--- src/rtl/osc_i2s_tx.sv ---
// Philips-format I2S transmitter: latches a left/right oscillator sample pair once per
// 64-slot frame and shifts it out MSB first on SD, with WS leading each channel by one SCLK.
module osc_i2s_tx #(
    parameter int AUDIO_WIDTH_P    = 24,
    parameter int SCLK_DIV_WIDTH_P = 8
) (
    input  logic                        clk,
    input  logic                        rst_n,
    input  logic [AUDIO_WIDTH_P-1:0]    osc_left,
    input  logic [AUDIO_WIDTH_P-1:0]    osc_right,
    input  logic                        cr_enable,
    input  logic [SCLK_DIV_WIDTH_P-1:0] cr_sclk_half_period,
    output logic                        i2s_sclk,
    output logic                        i2s_ws,
    output logic                        i2s_sd,
    output logic                        sample_taken,
    output logic                        dbg_state
);

    typedef enum logic {
        IDLE = 1'b0,
        RUN  = 1'b1
    } state_e;

    state_e                      state_q, state_d;
    logic [SCLK_DIV_WIDTH_P-1:0] half_q, half_d;
    logic [SCLK_DIV_WIDTH_P-1:0] div_q, div_d;
    logic [5:0]                  slot_q, slot_d;
    logic [31:0]                 left_q, left_d;
    logic [31:0]                 right_q, right_d;
    logic                        sclk_q, sclk_d;
    logic                        ws_q, ws_d;
    logic                        sd_q, sd_d;
    logic                        taken_q, taken_d;

    logic [SCLK_DIV_WIDTH_P-1:0] half_eff;
    logic [5:0]                  slot_next;

    // MSB-align a sample in the 32-bit slot word, zero-padding the unused LSBs.
    function automatic logic [31:0] slot_word(input logic [AUDIO_WIDTH_P-1:0] s);
        logic [31:0] w;
        w = '0;
        w[31 -: AUDIO_WIDTH_P] = s;
        return w;
    endfunction

    assign half_eff  = (cr_sclk_half_period == '0) ? SCLK_DIV_WIDTH_P'(1) : cr_sclk_half_period;
    assign slot_next = slot_q + 6'd1;

    always_comb begin
        state_d = state_q;
        half_d  = half_q;
        div_d   = div_q;
        slot_d  = slot_q;
        left_d  = left_q;
        right_d = right_q;
        sclk_d  = sclk_q;
        ws_d    = ws_q;
        sd_d    = sd_q;
        taken_d = 1'b0;

        case (state_q)
            IDLE: begin
                sclk_d = 1'b0;
                ws_d   = 1'b0;
                sd_d   = 1'b0;
                slot_d = 6'd63;
                div_d  = '0;
                if (cr_enable) begin
                    state_d = RUN;
                    half_d  = half_eff;
                end
            end
            RUN: begin
                if (div_q == half_q - SCLK_DIV_WIDTH_P'(1)) begin
                    div_d  = '0;
                    sclk_d = ~sclk_q;
                    if (sclk_q) begin
                        // Falling toggle: enter the next slot; both halves index bit 31-(s mod 32).
                        slot_d = slot_next;
                        ws_d   = (slot_next >= 6'd31) && (slot_next <= 6'd62);
                        sd_d   = slot_next[5] ? right_q[~slot_next[4:0]] : left_q[~slot_next[4:0]];
                        if (slot_next == 6'd0) begin
                            if (!cr_enable) begin
                                state_d = IDLE;
                                sclk_d  = 1'b0;
                                ws_d    = 1'b0;
                                sd_d    = 1'b0;
                                slot_d  = 6'd63;
                            end else begin
                                left_d  = slot_word(osc_left);
                                right_d = slot_word(osc_right);
                                sd_d    = osc_left[AUDIO_WIDTH_P-1];
                                taken_d = 1'b1;
                                half_d  = half_eff;
                            end
                        end
                    end
                end else begin
                    div_d = div_q + SCLK_DIV_WIDTH_P'(1);
                end
            end
            default: state_d = IDLE;
        endcase
    end

    always_ff @(posedge clk or negedge rst_n) begin
        if (!rst_n) begin
            state_q <= IDLE;
            half_q  <= SCLK_DIV_WIDTH_P'(1);
            div_q   <= '0;
            slot_q  <= 6'd63;
            left_q  <= '0;
            right_q <= '0;
            sclk_q  <= 1'b0;
            ws_q    <= 1'b0;
            sd_q    <= 1'b0;
            taken_q <= 1'b0;
        end else begin
            state_q <= state_d;
            half_q  <= half_d;
            div_q   <= div_d;
            slot_q  <= slot_d;
            left_q  <= left_d;
            right_q <= right_d;
            sclk_q  <= sclk_d;
            ws_q    <= ws_d;
            sd_q    <= sd_d;
            taken_q <= taken_d;
        end
    end

    assign i2s_sclk     = sclk_q;
    assign i2s_ws       = ws_q;
    assign i2s_sd       = sd_q;
    assign sample_taken = taken_q;
    assign dbg_state    = (state_q == RUN);

endmodule

--- config.mk ---
export PLATFORM = ihp-sg13g2
export DESIGN_NAME = osc_i2s_tx
export DESIGN_NICKNAME = d
export VERILOG_FILES = /design/src/rtl/osc_i2s_tx.sv
export SDC_FILE = /design/constraint.sdc
export NUM_CORES = 1
export LEC_CHECK = 0
export ABC_AREA = 1
export BUFFER_PORTS_ARGS = -buffer_cell sg13g2_buf_2
export CORE_MARGIN = 20
export CORE_UTILIZATION = 36
export DETAILED_ROUTE_END_ITERATION = 8
export GPL_TIMING_DRIVEN = 0
export PLACE_DENSITY_LB_ADDON = 0.3
export SETUP_SLACK_MARGIN = 0.02
export SLEW_MARGIN = 30
export SYNTH_ARGS = -nofsm -noshare
export SYNTH_HDL_FRONTEND = slang
export SYNTH_SLANG_ARGS = --single-unit
--- constraint.sdc ---
create_clock -name clk -period 3.92 [get_ports clk]
set_clock_uncertainty 0.2 [all_clocks]
set_input_delay 0.784 -clock clk [delete_from_list [all_inputs] [get_ports clk]]
set_output_delay 0.784 -clock clk [all_outputs]
set_load 0.005 [all_outputs]
==> metrics.cfg <==
[run_status]
status = finished with violations
violations = max-fanout violations

[layout]
drive_gt1_share_pct = 18.4
fin_area_um2 = 8540
n_antenna_cell = 0
area_delta_synth_final_pct = 22.3
nNetsFinal = 644

[clock_network]
cts.sinks = 75
clock-root-buffer = buf_8
clockBufferDepth = 2
cts_hold_buf = 0
clk_pin_slew_worst_paths_ns = 0.03
cts_setup_buffers = 0
cts_tree = done
cts_made_buffers = 17
htreeDepth = 4
postCtsResizedCells = 0
insertion_delay_ns = 0.29

[sta]
rsz0062_at_grt = false
setup_viol = 0
max_freq_mhz = 427
hold_viol = 0
worstMarginPinSlew_ns = 0.260
drv_fanout = 1
min_period_ns = 2.34
slew_violations = 0
holdWs_ns = 0.0854
fin_crit_sh_pct = 59.8
finalSetupTns_ns = 0
fin_ws_ns = 1.58
relSlewSlack_pct = 89.6

[logic_synthesis]
syn_inst = 474
synth_flop_cell = dfrbpq_1
synth-seq-cells = 75
yosysSeqAreaShare_pct = 52.6
syn_area_per_cell_um2 = 14.7
yosysWarnings = 1
synthesis.nets = 533
synth.distinct_cells = 26
syn-cell-area_um2 = 6980

[floorplan]
num_rows = 36
die_h_um = 179
core_um2 = 18900
io_pins = 64
die_width_um = 179
taps = 0
start_util_pct = 37.0
dieArea_um2 = 32100

[power]
power_uw = 1940
power.density_nw_per_um2 = 227
p_leak_uw = 0.692
peakVddDrop_v = 0.00413

[critical_path]
crit_top_cell = buf_1
cp_slowest_cell = dfrbpq_1
reg2reg_depth = 13
path_cells = nor2_2 -> buf_1 -> nand2_2 -> inv_1 -> nand3_1 -> nor3_1 -> nand2_2 -> buf_4 -> buf_16 -> buf_1 -> buf_16 -> buf_1 -> o21ai_1
reg2reg_from = slot_q[0]
rrSetupSlack_ns = 1.58
critPathMaxFanout = 8
critical_path_class = reg -> reg
crit_arrival_ns = 2.30
max_stage_delay_ns = 0.23
start_kind = flip-flop
cpLargestDelayFamily = buffers and inverters
critPathBufInv = 7
required_ns = 3.88
endpoint_kind = flip-flop
r2r_end = left_q[30]

[route]
avgViaCountPerCell = 5.60
drtPass1Iterations = 5
route.vias.total = 3294
drcViolationCount = 0
metal4_length_um = 187
routed_wl_um = 14100
ant_nets = 0
routedWlPerCell_um = 24.0
metal2Wirelength_um = 7470
wl_metal3_um = 6440
first_iter_violations = 114

[global_route]
grt_first_pass_wirelength_um = 22200
grt_pass1_vias = 3569
grtUsageTotal_pct = 6.21
antenna_found_initial = 0
overflow = 0
grt_max_degree = 17

[placed_design]
dp_hpwl_um = 11100
gp_congestion = 0.509
post-place-ws_ns = 1.59
dpl_cell_area_um2 = 7770
port_buffers = 63

[hold_path]
hp-start = right_q[30]
hp-class = reg -> reg
min_path_cells = 2
min_to = right_q[30]

[flow_run]
cap_violations = 0

[through the flow]
step,utilization (%),instances
after floorplan,-,474
after global placement,40.0,537
after detailed placement,41.1,566
after CTS,45.3,588
after global routing,45.3,588
final,45.3,588
[where the power goes]
| group | switching [uW] | internal, uW |
|---|---|---|
| combinational | 21.1 | 18.5 |
| clock | 257 | 613 |
| sequential | 0 | 1030 |
[registers in the layout (all words and copies together) (netlist names)]
signal and flops:
dbg_state 1, div_q 8, half_q 8, i2s_sclk 1
i2s_sd 1, i2s_ws 1, left_q 24, right_q 24
sample_taken 1, slot_q 6
[cell usage after synthesis, types with 5 or more instances]
cell type / count / area share, %
nand2_1: 119 / 12
inv_1: 83 / 6.5
dfrbpq_1: 75 / 53
o21ai_1: 62 / 8.1
nand3_1: 26 / 3.4
nor2_1: 25 / 2.6
a22oi_1: 16 / 2.5
nor3_1: 11 / 1.4
a21oi_1: 9 / 1.2
nand2_2: 9 / 1.4
nor2b_1: 6 / 0.78
xnor2_1: 6 / 1.2
buf_2: 5 / 0.65
[worst max-delay path by stage]
stage | from | endpoint | slack (ns) | depth (start not counted)
global placement | rst_n | half_q[2] | 1.74 | 1
detailed placement | slot_q[0] | left_q[30] | 1.59 | 13
CTS | slot_q[0] | left_q[30] | 1.56 | 13
global route | slot_q[0] | right_q[10] | 1.32 | 13
finish | slot_q[0] | left_q[30] | 1.58 | 13
floorplan | cr_enable | right_q[22] | 2.23 | 7
[cells in the final DEF (no fill, tap or decap)]
master    Yosys  routed
nand3b_1      2       2
xnor2_1       6       6
buf_2         5      68
inv_1        83      88
dfrbpq_1     75      75
nand4_1       1       1
a21oi_1       9       9
nand2b_1      1       1
nor2_2        4       4
nor3_1       11      11
buf_1         0      29
buf_8         1       2
a22oi_1      16      16
nand3_1      26      26
nor2b_2       1       1
nor2_1       25      25
o21ai_1      62      62
xor2_1        1       1
buf_4         3       3
nor4_1        2       2
buf_16        3      19
nand2_2       9       9
and2_1        1       1
nor2b_1       6       6
nand2_1     119     119
inv_2         1       1
nor3_2        1       1
[worst reg2reg max path: stages (launching register included)]
cell and delay (ns):
dfrbpq_1 0.23, nor2_2 0.13, buf_1 0.24, nand2_2 0.16, inv_1 0.05, nand3_1 0.15, nor3_1 0.19, nand2_2 0.08
buf_4 0.11, buf_16 0.09, buf_1 0.18, buf_16 0.13, buf_1 0.16, o21ai_1 0.12
[layout make-up]
type,count,area [um^2]
timing repair buffer,92,782
sequential,75,3670
inverter,84,459
clock inverter,5,27.2
multi-input combinational,303,2600
clock buffer,17,749
fill,1159,10300
buffer,12,249
[cell families after synthesis]
group | after synthesis | synth area share (%)
AO/OA/AOI/OAI | 87 | 11.7
flip-flops | 75 | 52.6
AND/OR/NAND/NOR | 209 | 24.1
buffers and inverters | 96 | 10.1
XOR/XNOR | 7 | 1.46
[per-layer routing]
metal   vias to the layer above  global-route usage [%]  share of wire, %
Metal1                     1796                       -                 -
Metal2                     1459                    15.0                53
Metal3                       39                    10.4                46
Metal4                        0                       0               1.3
Metal5                        -                       0                 0
(Power assumes the default switching activity.)
